===== src/rtl/seq_mul_booth.sv =====
// Sequential radix-2 Booth signed multiplier with fixed-point scaling and overflow flag.
// Define SEQ_MUL_SAT_EN to clamp out_o on overflow; otherwise the result wraps.
module seq_mul_booth #(
  parameter int A_W        = 8,
  parameter int B_W        = 8,
  parameter int OUT_W      = 8,
  parameter int FRAC_SHIFT = 0,
  parameter int CLK_DIV    = 1
) (
  input  logic             clk_i,
  input  logic             rst_i,
  input  logic             start_i,
  input  logic [A_W-1:0]   a_i,
  input  logic [B_W-1:0]   b_i,
  output logic             busy_o,
  output logic             done_o,
  output logic [OUT_W-1:0] out_o,
  output logic             ovf_o
);

  localparam int PW    = A_W + B_W;
  localparam int DIV_W = (CLK_DIV > 1) ? $clog2(CLK_DIV) : 1;
  localparam int CNT_W = $clog2(B_W);

  typedef enum logic [1:0] {IDLE, RUN, DONE} state_t;

  state_t           state, state_next;
  logic [A_W-1:0]   a_q;
  logic [A_W:0]     acc;
  logic [B_W-1:0]   q;
  logic             q_m1;
  logic [CNT_W-1:0] step_cnt;
  logic [DIV_W-1:0] div_cnt;

  logic             step_en, last_step;
  logic [A_W:0]     a_ext, sum;
  logic [PW-1:0]    prod, scaled;
  logic [OUT_W-1:0] res;
  logic             res_ovf;

  assign step_en   = (state == RUN) && (div_cnt == DIV_W'(CLK_DIV - 1));
  assign last_step = step_en && (step_cnt == CNT_W'(B_W - 1));

  always_ff @(posedge clk_i) begin
    if (rst_i) state <= IDLE;
    else       state <= state_next;
  end

  always_comb begin
    state_next = state;
    case (state)
      IDLE: if (start_i) state_next = RUN;
      RUN: begin
        if (start_i)        state_next = RUN;
        else if (last_step) state_next = DONE;
      end
      DONE: state_next = start_i ? RUN : IDLE;
      default: state_next = IDLE;
    endcase
  end

  always_comb begin
    busy_o = (state == RUN);
    done_o = (state == DONE);
  end

  // One Booth step plus the following arithmetic shift; the shifted {acc, q}
  // after the final step is exactly {sum, q[B_W-1:1]} in its low PW bits.
  always_comb begin
    a_ext = {a_q[A_W-1], a_q};
    case ({q[0], q_m1})
      2'b10:   sum = acc - a_ext;
      2'b01:   sum = acc + a_ext;
      default: sum = acc;
    endcase
    prod   = {sum, q[B_W-1:1]};
    scaled = $signed(prod) >>> FRAC_SHIFT;
  end

  always_comb begin
    res_ovf = 1'b0;
    for (int unsigned i = OUT_W; i < PW; i++) begin
      if (scaled[i] != scaled[OUT_W-1]) res_ovf = 1'b1;
    end
    res = scaled[OUT_W-1:0];
`ifdef SEQ_MUL_SAT_EN
    if (res_ovf) res = scaled[PW-1] ? {1'b1, {(OUT_W-1){1'b0}}} : {1'b0, {(OUT_W-1){1'b1}}};
`endif
  end

  always_ff @(posedge clk_i) begin
    if (rst_i) begin
      a_q      <= '0;
      acc      <= '0;
      q        <= '0;
      q_m1     <= 1'b0;
      step_cnt <= '0;
      div_cnt  <= '0;
      out_o    <= '0;
      ovf_o    <= 1'b0;
    end else if (start_i) begin
      a_q      <= a_i;
      q        <= b_i;
      acc      <= '0;
      q_m1     <= 1'b0;
      step_cnt <= '0;
      div_cnt  <= '0;
    end else if (state == RUN) begin
      if (step_en) begin
        div_cnt  <= '0;
        acc      <= {sum[A_W], sum[A_W:1]};
        q        <= {sum[0], q[B_W-1:1]};
        q_m1     <= q[0];
        step_cnt <= step_cnt + 1'b1;
        if (last_step) begin
          out_o <= res;
          ovf_o <= res_ovf;
        end
      end else begin
        div_cnt <= div_cnt + 1'b1;
      end
    end
  end

endmodule


===== config.mk =====
export PLATFORM = ihp-sg13g2
export DESIGN_NAME = seq_mul_booth
export DESIGN_NICKNAME = d
export VERILOG_FILES = /design/src/rtl/seq_mul_booth.sv
export SDC_FILE = /design/constraint.sdc
export NUM_CORES = 1
export LEC_CHECK = 0
export BUFFER_PORTS_ARGS = -buffer_cell sg13g2_buf_2
export CAP_MARGIN = 20
export CORE_MARGIN = 20
export CORE_UTILIZATION = 54
export DETAILED_ROUTE_END_ITERATION = 10
export GPL_ROUTABILITY_DRIVEN = 0
export GPL_TIMING_DRIVEN = 0
export HOLD_SLACK_MARGIN = 0.05
export PLACE_DENSITY_LB_ADDON = 0.1
export SLEW_MARGIN = 15
export SYNTH_ARGS = -nofsm -noshare
export SYNTH_HDL_FRONTEND = slang
export SYNTH_SLANG_ARGS = --single-unit

===== constraint.sdc =====
create_clock -name clk_i -period 2 [get_ports clk_i]
set_input_delay 0.1 -clock clk_i [delete_from_list [all_inputs] [get_ports clk_i]]
set_output_delay 0.1 -clock clk_i [all_outputs]
set_load 0.005 [all_outputs]

**Yosys cells after proc, flatten, opt, wreduce, memory -nomap -nowiden**

Index checks and enable logic that the tools add are counted.

- Add/sub/neg operators: 4
- Eq/ne operators: 15
- Multiplexer cells: 18
- Bitwise operators: 2
- Reduce and logical (&&, ||, !) cells: 10

Operators by type and width:

| kind | count |
|---|---|
| two-way mux 8 bit | 3 |
| case mux 9 bit (2 select lines) | 1 |
| two-way mux 1 bit | 10 |
| adder 8 x 8 -> 9 bit | 1 |
| subtractor 8 x 8 -> 9 bit | 1 |
| inequality test 1 bit | 8 |
| two-way mux 2 bit | 3 |
| case mux 2 bit (3 select lines) | 1 |
| AND reduction 2 bit | 3 |
| equality test 2 x 1 -> 1 bit, second input constant | 2 |
| equality test 2 bit, second input constant | 2 |
| AND reduction 4 bit | 1 |
| nonzero test 2 bit | 2 |
| adder 3 x 1 -> 3 bit, second input constant | 1 |
| equality test 3 bit, second input constant | 1 |
| inequality test 3 x 2 -> 1 bit, second input constant | 1 |
| logical AND 1 bit | 2 |
| logical NOT 2 bit | 1 |
| inequality test 2 bit, second input constant | 1 |
| NOT 1 bit | 2 |
| OR reduction 2 bit | 1 |
| adder 1 bit, second input constant | 1 |

- Flip-flop bits (word level): 40
- Output and inout bits: 11
- Logic and storage cells: 58

**Depth between registers and ports, before layout**

Gate-level depths: netlist (run 1).

- Depth after elaboration: 11
- Depth in mapped cells: 12

**Least setup slack after synthesis (run 1)**

No wires, ideal clock.

- Kind: register to register
- From: reg q[0]
- To: reg ovf_o
- Library setup time: 0.126 ns
- Arrival time: 1.834 ns
- Slack: 0.040 ns
- Cell stages (with the launch flop): 12
- Path buffers: 0
- Period minus slack after synthesis: 1.960 ns
- Path through: dfrbpq_1 -> nand2b_2 -> a22oi_1 -> a221oi_1 -> o21ai_1 -> and4_1 -> nor4_2 -> a21o_1 -> nor3_1 -> nor4_2 -> a221oi_1 -> nand3b_1

- Longest elaborated chain between the ends: 11

RTL lines:

| item | RTL line | source |
|---|---|---|
| from (decl) | 30 | `logic [B_W-1:0] q;` |
| from (signal assigned) | 103 | `q <= b_i;` |
| from (signal assigned) | 112 | `q <= {sum[0], q[B_W-1:1]};` |
| equality test 2 x 1 -> 1 bit / equality test 2 bit (equally long branches) | 71 | `case ({q[0], q_m1})` |
| case mux 9 bit (2 select lines) (*) | 71 |  |
| inequality test 1 bit | 83 | `if (scaled[i] != scaled[OUT_W-1]) res_ovf = 1'b1;` |
| two-way mux 1 bit (7 in series) | 83 |  |
| two-way mux 1 bit (*) | 83 |  |
| to (signal assigned) | 117 | `ovf_o <= res_ovf;` |
| to (decl) | 18 | `output logic ovf_o` |

Mark *: on every way between the ends. The rest lies on a longest branch, timed or not.
A chain may end at the register's enable or synchronous reset.

**Final worst setup path (run 1)**

Ends and elaborated chain as after synthesis.

==> flow_summary.yaml, run 1 <==
outcome:
  outcome: "finished with violations"
  violations: "setup timing"
sta:
  setup-tns-final_ns: -0.0742
  layout_min_cycle_time_ns: 2.05
  drv_slew: 0
  skew_ns: 0.00332
  drv_fanout: 0
  worst_slew_pin_slew_ns: 0.370
  holdWs_ns: 0.0597
  final-hold-violation-count: 0
  slew_headroom_pct: 85.3
  rsz0062_at_grt: "true"
  setup_slack_ns: -0.0517
  max_freq_mhz: 487
  setup-violations-final: 2
  min_period_over_period_pct: 103
route:
  drc: 0
  wl_per_cell_um: 20.8
  vias: 2778
  wirelength_mm: 10.0
  drtPass1Iterations: 4
  initialDrtViolationCount: 124
  drtAntennaViolNets: 0
  wl_metal4_um: 289
  drt-metal2-wl_mm: 5.51
  highest_layer: "Metal4"
  via_per_inst: 5.78
  metal3_length_mm: 4.21
floorplanning:
  initial_utilization_pct: 56.8
  die_width_um: 135
  num_rows: 24
  io_pins: 30
  nWellTaps: 0
  fp.dieH_um: 135
  die-area_um2: 18200
  core_um2: 8580
place:
  place_inst: 440
  dp_hpwl_mm: 7.43
  place_area_um2: 5550
  portBuffers: 28
synthesis:
  postSynthAreaPerCell_um2: 13.8
  yosysMostFrequentCell: "nand2_1"
  yosysTopAreaCell: "dfrbpq_1"
  synthMuxAreaShare_pct: 0.372
  synth_comb_area_leader: "simple AND/OR/NAND/NOR gates"
  yosysWarningCount: 1
  yosysTopAreaCellShare_pct: 40.2
  ys_types: 33
  yosysSeqAreaShare_pct: 40.2
  synth_cells: 353
  synthFlopType: "dfrbpq_1"
  syn_area_um2: 4870
  synth_xor_area_share_pct: 4.47
  yosys-top-cells-area: "dfrbpq_1, nand2_1, a21oi_1"
  synth-simple-area-share_pct: 34.6
  synth-compound-area-share_pct: 15.5
  synthTopCellsByCount: "nand2_1, a21oi_1, nor2_1"
  synth-seq-cells: 40
power_and_ir_drop:
  intPower_mw: 1.39
  ir_worst_vdd_mv: 2.90
  switchingPower_uw: 344
  leakagePower_nw: 181
  power_mw: 1.74
  power.density_nw_per_um2: 285
  pwr-share-clk_pct: 19.5
  sw_frac_of_total_pct: 19.8
  seqPwrFrac_pct: 64.9
  combPwrFrac_pct: 15.6
clock_tree:
  cts_tree: "built"
  cts_max_level: 3
  clk_pin_slew_ns: 0.04
  clockBufferDepth: 2
  cts_buffers: 9
  clock_latency_ns: 0.22
  clockRootBuffer: "buf_4"
  cts.sinks: 40
setup_path:
  cp_top_family: "simple AND/OR/NAND/NOR gates"
  critPathMaxStageDelay_ns: 0.24
  critPathMaxFanout: 8
  cp_slowest_cell: "dfrbpq_2"
  critPathLaunchType: "flip-flop"
  critPathBufInv: 3
  cp_data_arrival_time_ns: 2.16
  cp.required_ns: 2.10
  path_cells: "nand2b_2 -> a22oi_1 -> a221oi_1 -> buf_2 -> o21ai_1 -> buf_2 -> and4_1 -> nor4_2 -> buf_2 -> a21o_1 -> nor3_2 -> nor4_2 -> a221oi_1 -> nand3b_1"
  critical_path_class: "flip-flop to flip-flop"
  cp_common_cell: "buf_2"
  worstSetupEndpointType: "flip-flop"
final_layout:
  finalInstanceArea_um2: 6080
  fillCellCount: 437
  drive_above_1_share_pct: 13.9
  antenna_cells: 0
  nets: 502
  stdcell_count: 481
  syn2layout_area_growth_pct: 24.9
grt:
  grt_pass1_vias: 2688
  track_usage_pct: 7.77
  grt_start_max_net_pins: 9
  overflow: 0
  grt_first_pass_wirelength_mm: 16.2
  antenna_found_initial: 0
worst_hold_path:
  hp-class: "primary input to flip-flop"
job:
  maxCapViolations: 0
[stage by stage]
step | utilization (%) | setup slack (ns)
2_1_floorplan | - | 0.0404
3_3_place_gp | 63.0 | -0.288
3_5_place_dp | 64.7 | -0.388
4_1_cts | 69.8 | -0.0567
5_1_grt | 70.9 | -0.207
6_report | 70.9 | -0.0517
[flip-flops by register name, summed over array words and instances, names as in the netlist]
signal / count
q: 8
out_o: 8
acc: 8
ovf_o: 1
step_cnt: 3
div_cnt: 1
q_m1: 1
state: 2
a_q: 8
[worst paths after layout]
| kind | from | endpoint | slack, ns | cells past startpoint |
|---|---|---|---|---|
| setup / recovery | q[0]$_SDFFE_PP0P_ | ovf_o$_SDFFE_PP0P_ | -0.05 | 14 |
| hold / removal | a_i[4] | a_q[4]$_SDFFE_PP0P_ | 0.06 | 3 |
| setup reg to reg | q[0]$_SDFFE_PP0P_ | ovf_o$_SDFFE_PP0P_ | -0.05 | 14 |
| hold reg to reg | out_o[0]$_SDFFE_PP0P_ | out_o[0]$_SDFFE_PP0P_ | 0.30 | 2 |
[per-layer routing]
metal / track usage (%) / vias up
Metal1: - / 1483
Metal2: 20.3 / 1233
Metal3: 11.8 / 62
Metal4: 0 / 0
Metal5: 0 / -
[power by group through the flow]
stage,Sequential [mW],Combinational [mW],Clock (mW)
finish,1.13,0.270,0.339
global route,1.13,0.299,0.373
CTS,1.13,0.256,0.346
detailed placement,1.14,0.229,0
global placement,1.14,0.211,0
floorplan,1.13,0.165,0
[worst register-to-register path, stage delays in order (launching register included)]
cell and delay, ns:
dfrbpq_2 0.24, nand2b_2 0.13, a22oi_1 0.08, a221oi_1 0.15
buf_2 0.13, o21ai_1 0.07, buf_2 0.10, and4_1 0.10
nor4_2 0.13, buf_2 0.14, a21o_1 0.15, nor3_2 0.05
nor4_2 0.22, a221oi_1 0.13, nand3b_1 0.11
[layout make-up]
| type | count | area (µm²) | area share [%] |
|---|---|---|---|
| Buffer | 17 | 123 | 2.03 |
| Clock buffer | 9 | 131 | 2.15 |
| Inverter | 13 | 70.8 | 1.16 |
| Multi-Input combinational cell | 280 | 2750 | 45.2 |
| Sequential cell | 40 | 1970 | 32.3 |
| Tie cell | 40 | 290 | 4.77 |
| Timing Repair Buffer | 82 | 753 | 12.4 |
[timing repair]
action / in CTS / in global routing
endpoints found under the setup margin: 5 / 5
hold buffers: 6 / 2
gates resized for setup: 17 / 8
setup buffers: 19 / 8
pin swaps: 14 / 14
endpoints found under the hold margin: 6 / 2
gates cloned: 0 / 0
[cells in the final DEF, fill, tap and decap left out, drive strengths merged]
| master | count |
|---|---|
| buf | 100 |
| nand2 | 57 |
| a21oi | 46 |
| nor2 | 43 |
| tiehi | 40 |
| dfrbpq | 40 |
| o21ai | 15 |
| nand2b | 15 |
| nor3 | 15 |
| inv | 13 |
| nand4 | 12 |
| xnor2 | 9 |
| nor4 | 9 |
| dlygate4sd3 | 8 |
| xor2 | 6 |
| and2 | 6 |
| a221oi | 6 |
| nand3 | 6 |
| nand3b | 5 |
| a21o | 5 |
| or4 | 4 |
| a22oi | 4 |
| and4 | 4 |
| and3 | 4 |
| nor2b | 4 |
| or2 | 3 |
| mux2 | 1 |
| or3 | 1 |
[kinds of logic after synthesis]
kind of cell | after synthesis
AND/OR/NAND/NOR | 188
AO/OA/AOI/OAI | 76
flip-flops | 40
buffers and inverters | 32
XOR/XNOR | 15
multiplexers | 1
other | 1
No activity file was read; power rests on OpenSTA's default activity.
==> run 2, diff against run 1 <==
--- a/config.mk
+++ b/config.mk
@@ -7,7 +7,6 @@
 export LEC_CHECK = 0
 export BUFFER_PORTS_ARGS = -buffer_cell sg13g2_buf_2
 export CAP_MARGIN = 20
-export CORE_MARGIN = 20
 export CORE_UTILIZATION = 54
 export DETAILED_ROUTE_END_ITERATION = 10
 export GPL_ROUTABILITY_DRIVEN = 0
==> run 2 against run 1 <==
The run still ends with setup timing unresolved. Largest power group unchanged. Core utilization rose by 3.2 points. Critical endpoint unchanged. Via count rose by 7.6%. Power grew 2.1%. Largest cell class unchanged.
==> flow_summary.yaml, run 2 (synthesized netlist as in run 1, its figures left out) <==
floorplanning:
  die-area_um2: 16900
  fp.dieH_um: 130
  num_rows: 24
  nWellTaps: 0
  core_um2: 8580
  io_pins: 30
  die_width_um: 130
  initial_utilization_pct: 56.8
sta:
  setup-tns-final_ns: -0.0892
  drv_fanout: 0
  slew_headroom_pct: 84.4
  setup_slack_ns: -0.0745
  rsz0062_at_grt: "true"
  final-hold-violation-count: 0
  setup-violations-final: 2
  holdWs_ns: 0.0641
  min_period_over_period_pct: 104
  max_freq_mhz: 482
  drv_slew: 0
  skew_ns: 0.00484
  layout_min_cycle_time_ns: 2.07
  worst_slew_pin_slew_ns: 0.391
clock_tree:
  cts.sinks: 40
  clockBufferDepth: 2
  cts_tree: "built"
  clk_pin_slew_ns: 0.04
  clockRootBuffer: "buf_4"
  clock_latency_ns: 0.23
  cts_buffers: 9
  cts_max_level: 3
route:
  wirelength_mm: 10.8
  drtAntennaViolNets: 0
  initialDrtViolationCount: 214
  drc: 0
  vias: 2990
  drt-metal2-wl_mm: 5.81
  wl_per_cell_um: 21.3
  drtPass1Iterations: 4
  via_per_inst: 5.87
  wl_metal4_um: 686
  metal3_length_mm: 4.31
worst_hold_path:
  whs_path_depth: 3
  hp-class: "primary input to flip-flop"
setup_path:
  crit_path_start: "a_q[0]$_SDFFE_PP0P_"
  timing.rr.end: "ovf_o$_SDFFE_PP0P_"
  rrSetupSlack_ns: -0.07
  critPathMaxFanout: 6
  r2r_start: "a_q[0]$_SDFFE_PP0P_"
  worstSetupEndpointType: "flip-flop"
  crit_end: "ovf_o$_SDFFE_PP0P_"
  cp_data_arrival_time_ns: 2.18
  critical_path_class: "flip-flop to flip-flop"
  cp.required_ns: 2.11
  ff2ff_path_depth: 16
  critPathLaunchType: "flip-flop"
outcome:
  violations: "setup timing"
  outcome: "finished with violations"
grt:
  antenna_found_initial: 0
  track_usage_pct: 8.76
  overflow: 0
  grt_start_max_net_pins: 9
  grt_pass1_vias: 2872
  grt_first_pass_wirelength_mm: 17.2
final_layout:
  nets: 530
  drive_above_1_share_pct: 13.4
  most-common-layout-cells: "buf_1, nand2_1, a21oi_1"
  syn2layout_area_growth_pct: 30.5
  finalInstanceArea_um2: 6360
  final_common_cell: "buf_1"
  antenna_cells: 0
  stdcell_count: 509
  fillCellCount: 429
place:
  portBuffers: 28
  place_area_um2: 5550
  place_inst: 440
  dp_hpwl_mm: 7.48
power_and_ir_drop:
  power.density_nw_per_um2: 279
  ir_worst_vdd_mv: 2.84
  leakagePower_nw: 168
job:
  maxCapViolations: 0
[run 2: cell count changes in the layout (fill, tap and decap cells not counted)]
cell,previous run,this run
a21oi_1,45,43
buf_2,34,32
nand2b_1,12,13
buf_8,1,2
buf_1,55,78
a21oi_2,1,3
dlygate4sd3_1,8,13
nand2b_2,3,2
buf_4,10,11
[run 2: worst min-delay path by stage]
stage,endpoint,startpoint,slack [ns]
final,q[5]$_SDFFE_PP0P_,b_i[5],0.06
after floorplan,a_q[0]$_SDFFE_PP0P_,a_i[0],0.21
after detailed placement,a_q[0]$_SDFFE_PP0P_,a_i[0],0.28
after global routing,q[5]$_SDFFE_PP0P_,b_i[5],0.06
after CTS,q[2]$_SDFFE_PP0P_,b_i[2],0.05
after global placement,a_q[0]$_SDFFE_PP0P_,a_i[0],0.27
[run 2: final cells by class]
class	instances	area (µm²)	share of cell area [%]
inverter	13	70.8	1.11
clock buffer	9	131	2.05
buffer	17	123	1.94
timing repair buffer	110	1020	16.1
multi-input combinational	280	2750	43.3
tie	40	290	4.57
sequential	40	1970	30.9
[run 2: stage by stage]
step	setup WS, ns	total power [mW]	util (%)
after floorplan	0.0404	1.30	-
after global placement	-0.277	1.35	63.0
after detailed placement	-0.410	1.37	64.7
after CTS	-0.0475	1.75	72.2
after global routing	-0.192	1.84	74.1
final	-0.0745	1.77	74.1
[run 2: timing repair]
action                                  4_1_cts  5_1_grt
endpoints found under the setup margin        5        5
cloned                                        0        0
hold buffers                                 12        1
setup buffers                                31       19
pin swaps                                    24       19
gates resized for setup                      22        5
hold endpoints to repair                     12        1
[run 2: routing by layer]
metal   share of wire (%)  up-vias  track usage, %
Metal1                  -     1533               -
Metal2                 54     1320            22.9
Metal3                 40      135            13.1
Metal4                6.3        2           0.303
Metal5               0.11        -               0
[run 2: worst max-delay path, stage by stage (launching register included)]
cell,delay [ns]
dfrbpq_2,0.19
buf_8,0.08
or4_1,0.16
buf_1,0.09
and2_1,0.11
xnor2_1,0.16
buf_1,0.11
buf_1,0.06
buf_1,0.10
nor2_1,0.06
o21ai_1,0.09
nand4_1,0.13
buf_4,0.11
nor4_1,0.19
nand4_1,0.15
nand4_1,0.07
nand3b_1,0.07
[run 2: power by group]
part / internal [mW] / total, mW / switching (mW)
sequential: 1.11 / 1.13 / 0.0162
combinational: 0.138 / 0.307 / 0.169
clock: 0.165 / 0.337 / 0.172
==> run 3, diff against run 2 <==
--- a/config.mk
+++ b/config.mk
@@ -6,14 +6,14 @@
 export NUM_CORES = 1
 export LEC_CHECK = 0
 export BUFFER_PORTS_ARGS = -buffer_cell sg13g2_buf_2
-export CAP_MARGIN = 20
+export CAP_MARGIN = 15
 export CORE_UTILIZATION = 54
 export DETAILED_ROUTE_END_ITERATION = 10
 export GPL_ROUTABILITY_DRIVEN = 0
 export GPL_TIMING_DRIVEN = 0
 export HOLD_SLACK_MARGIN = 0.05
 export PLACE_DENSITY_LB_ADDON = 0.1
-export SLEW_MARGIN = 15
+export REMOVE_ABC_BUFFERS = 1
 export SYNTH_ARGS = -nofsm -noshare
 export SYNTH_HDL_FRONTEND = slang
 export SYNTH_SLANG_ARGS = --single-unit
==> run 3 against run 2 <==
The run still ends with setup timing unresolved. Combinational power fell by 2%. Register-to-register slack got worse by 0.08 ns. Via count fell by 2.1%. Power fell by 0.21%. Die area did not move. Non-clock buffer count fell by 26. Critical path depth fell by 1. Final cell count fell by 5.1%. First-iteration DRC count fell by 17%. Core utilization fell by 1.9 points. Wire length fell by 2.1%. Highest routed layer unchanged.
==> flow_summary.yaml, run 3 (synthesized netlist as in run 1, its figures left out) <==
route:
  initialDrtViolationCount: 177
  drtPass1Iterations: 4
  drtAntennaViolNets: 0
  wl_per_cell_um: 21.9
  vias: 2926
  via_per_inst: 6.06
  drc: 0
  wirelength_mm: 10.6
floorplanning:
  core_um2: 8580
  nWellTaps: 0
  initial_utilization_pct: 56.8
  die-area_um2: 16900
  fp.dieH_um: 130
  die_width_um: 130
  num_rows: 24
  io_pins: 30
worst_hold_path:
  hp-class: "primary input to flip-flop"
grt:
  antenna_found_initial: 0
  grt_start_max_net_pins: 9
  track_usage_pct: 8.57
  grt_pass1_vias: 2773
  overflow: 0
  grt_first_pass_wirelength_mm: 16.7
setup_path:
  path_cells: "buf_8 -> or4_1 -> o21ai_1 -> xor2_1 -> buf_2 -> buf_2 -> nand2_2 -> and3_1 -> nor4_2 -> buf_8 -> a21o_1 -> nor3_2 -> nor4_2 -> a221oi_1 -> nand3b_1"
  critPathLaunchType: "flip-flop"
  critPathBufInv: 4
  cp.required_ns: 2.10
  critPathMaxFanout: 8
  worstSetupEndpointType: "flip-flop"
  critPathMaxStageDelay_ns: 0.21
  cp_top_family: "simple AND/OR/NAND/NOR gates"
  critical_path_class: "flip-flop to flip-flop"
  cp_data_arrival_time_ns: 2.25
  cp_slowest_cell: "nor4_2"
outcome:
  outcome: "finished with violations"
  violations: "setup timing"
place:
  portBuffers: 29
  place_area_um2: 5470
  dp_hpwl_mm: 7.44
power_and_ir_drop:
  sw_frac_of_total_pct: 20.0
  intPower_mw: 1.41
  seqPwrFrac_pct: 63.8
  combPwrFrac_pct: 17.1
  leakagePower_nw: 181
  switchingPower_uw: 353
  pwr-share-clk_pct: 19.1
  ir_worst_vdd_mv: 1.92
  power.density_nw_per_um2: 285
sta:
  setup-tns-final_ns: -0.258
  setup-violations-final: 2
  final-hold-violation-count: 0
  worst_slew_pin_slew_ns: 0.386
  layout_min_cycle_time_ns: 2.15
  setup_slack_ns: -0.153
  rsz0062_at_grt: "true"
  slew_headroom_pct: 84.6
  max_freq_mhz: 465
  min_period_over_period_pct: 108
  drv_slew: 0
  drv_fanout: 0
  skew_ns: 0.00513
clock_tree:
  clockRootBuffer: "buf_4"
  clk_pin_slew_ns: 0.04
  clockBufferDepth: 2
  cts_max_level: 3
  cts.sinks: 40
  cts_tree: "built"
  cts_buffers: 9
  clock_latency_ns: 0.22
final_layout:
  final_common_cell: "nand2_1"
  drive_above_1_share_pct: 15.3
  syn2layout_area_growth_pct: 27.1
  finalInstanceArea_um2: 6190
  antenna_cells: 0
  most-common-layout-cells: "nand2_1, buf_1, a21oi_1"
  nets: 504
job:
  maxCapViolations: 0
run 3: cell types whose count changed in the layout (fill, tap and decap cells not counted), moves of 2 or more:
cell	previous run	this run
a21oi_1	43	45
buf_2	32	36
a21oi_2	3	1
dlygate4sd3_1	13	9
buf_1	78	51
run 3: layout make-up:
cell class	count	area, µm²
repair buffers	101	974
tie cells	40	290
multi-input cells	280	2760
fillers	425	2390
inverters	13	70.8
flip-flops and latches	40	1970
clock buffers	9	131
run 3: final timing paths:
| check | start | endpoint | slack (ns) | cells after the start |
|---|---|---|---|---|
| hold reg to reg | out_o[0]$_SDFFE_PP0P_ | out_o[0]$_SDFFE_PP0P_ | 0.30 | 2 |
| hold / removal | b_i[5] | q[5]$_SDFFE_PP0P_ | 0.07 | 3 |
| setup / recovery | a_q[1]$_SDFFE_PP0P_ | ovf_o$_SDFFE_PP0P_ | -0.15 | 15 |
| setup reg to reg | a_q[1]$_SDFFE_PP0P_ | ovf_o$_SDFFE_PP0P_ | -0.15 | 15 |
run 3: power by group through the flow:
| stage | Clock [mW] | Combinational (mW) | Sequential (mW) |
|---|---|---|---|
| after floorplan | 0 | 0.146 | 1.14 |
| after global placement | 0 | 0.199 | 1.14 |
| after detailed placement | 0 | 0.222 | 1.14 |
| after CTS | 0.351 | 0.263 | 1.13 |
| after global routing | 0.382 | 0.333 | 1.13 |
| final | 0.338 | 0.302 | 1.13 |
run 3: stage by stage:
| stage | worst slack, ns | hold WS [ns] | power, mW | util (%) | instances |
|---|---|---|---|---|---|
| floorplan | -0.129 | 0.153 | 1.28 | - | 373 |
| global placement | -0.539 | 0.275 | 1.34 | 61.3 | 402 |
| detailed placement | -0.525 | 0.276 | 1.36 | 63.8 | 432 |
| CTS | -0.0776 | 0.0533 | 1.74 | 69.8 | 471 |
| global route | -0.270 | 0.0526 | 1.84 | 72.2 | 483 |
| finish | -0.153 | 0.0688 | 1.77 | 72.2 | 483 |
run 3: routing by layer:
metal | vias to the layer above | track usage (%) | wire [µm]
Metal1 | 1474 | - | -
Metal2 | 1294 | 23.3 | 5420
Metal3 | 149 | 12.2 | 4260
Metal4 | 9 | 0.303 | 865
Metal5 | - | 0 | 44
run 3: timing repair:
item,CTS,global route
endpoints found under the hold margin,6,3
gates cloned,0,0
setup buffers,24,9
pin swaps,16,13
gates resized for setup,17,15
hold buffers,6,3
setup endpoints to repair,5,4
run 3: worst register-to-register path, delay by kind of cell, from the launching register on:
| family | cells | stage delay (ns) |
|---|---|---|
| AND/OR/NAND/NOR | 7 | 0.91 |
| flip-flops | 1 | 0.19 |
| buffers and inverters | 4 | 0.39 |
| XOR/XNOR | 1 | 0.13 |
| AO/OA/AOI/OAI | 3 | 0.42 |
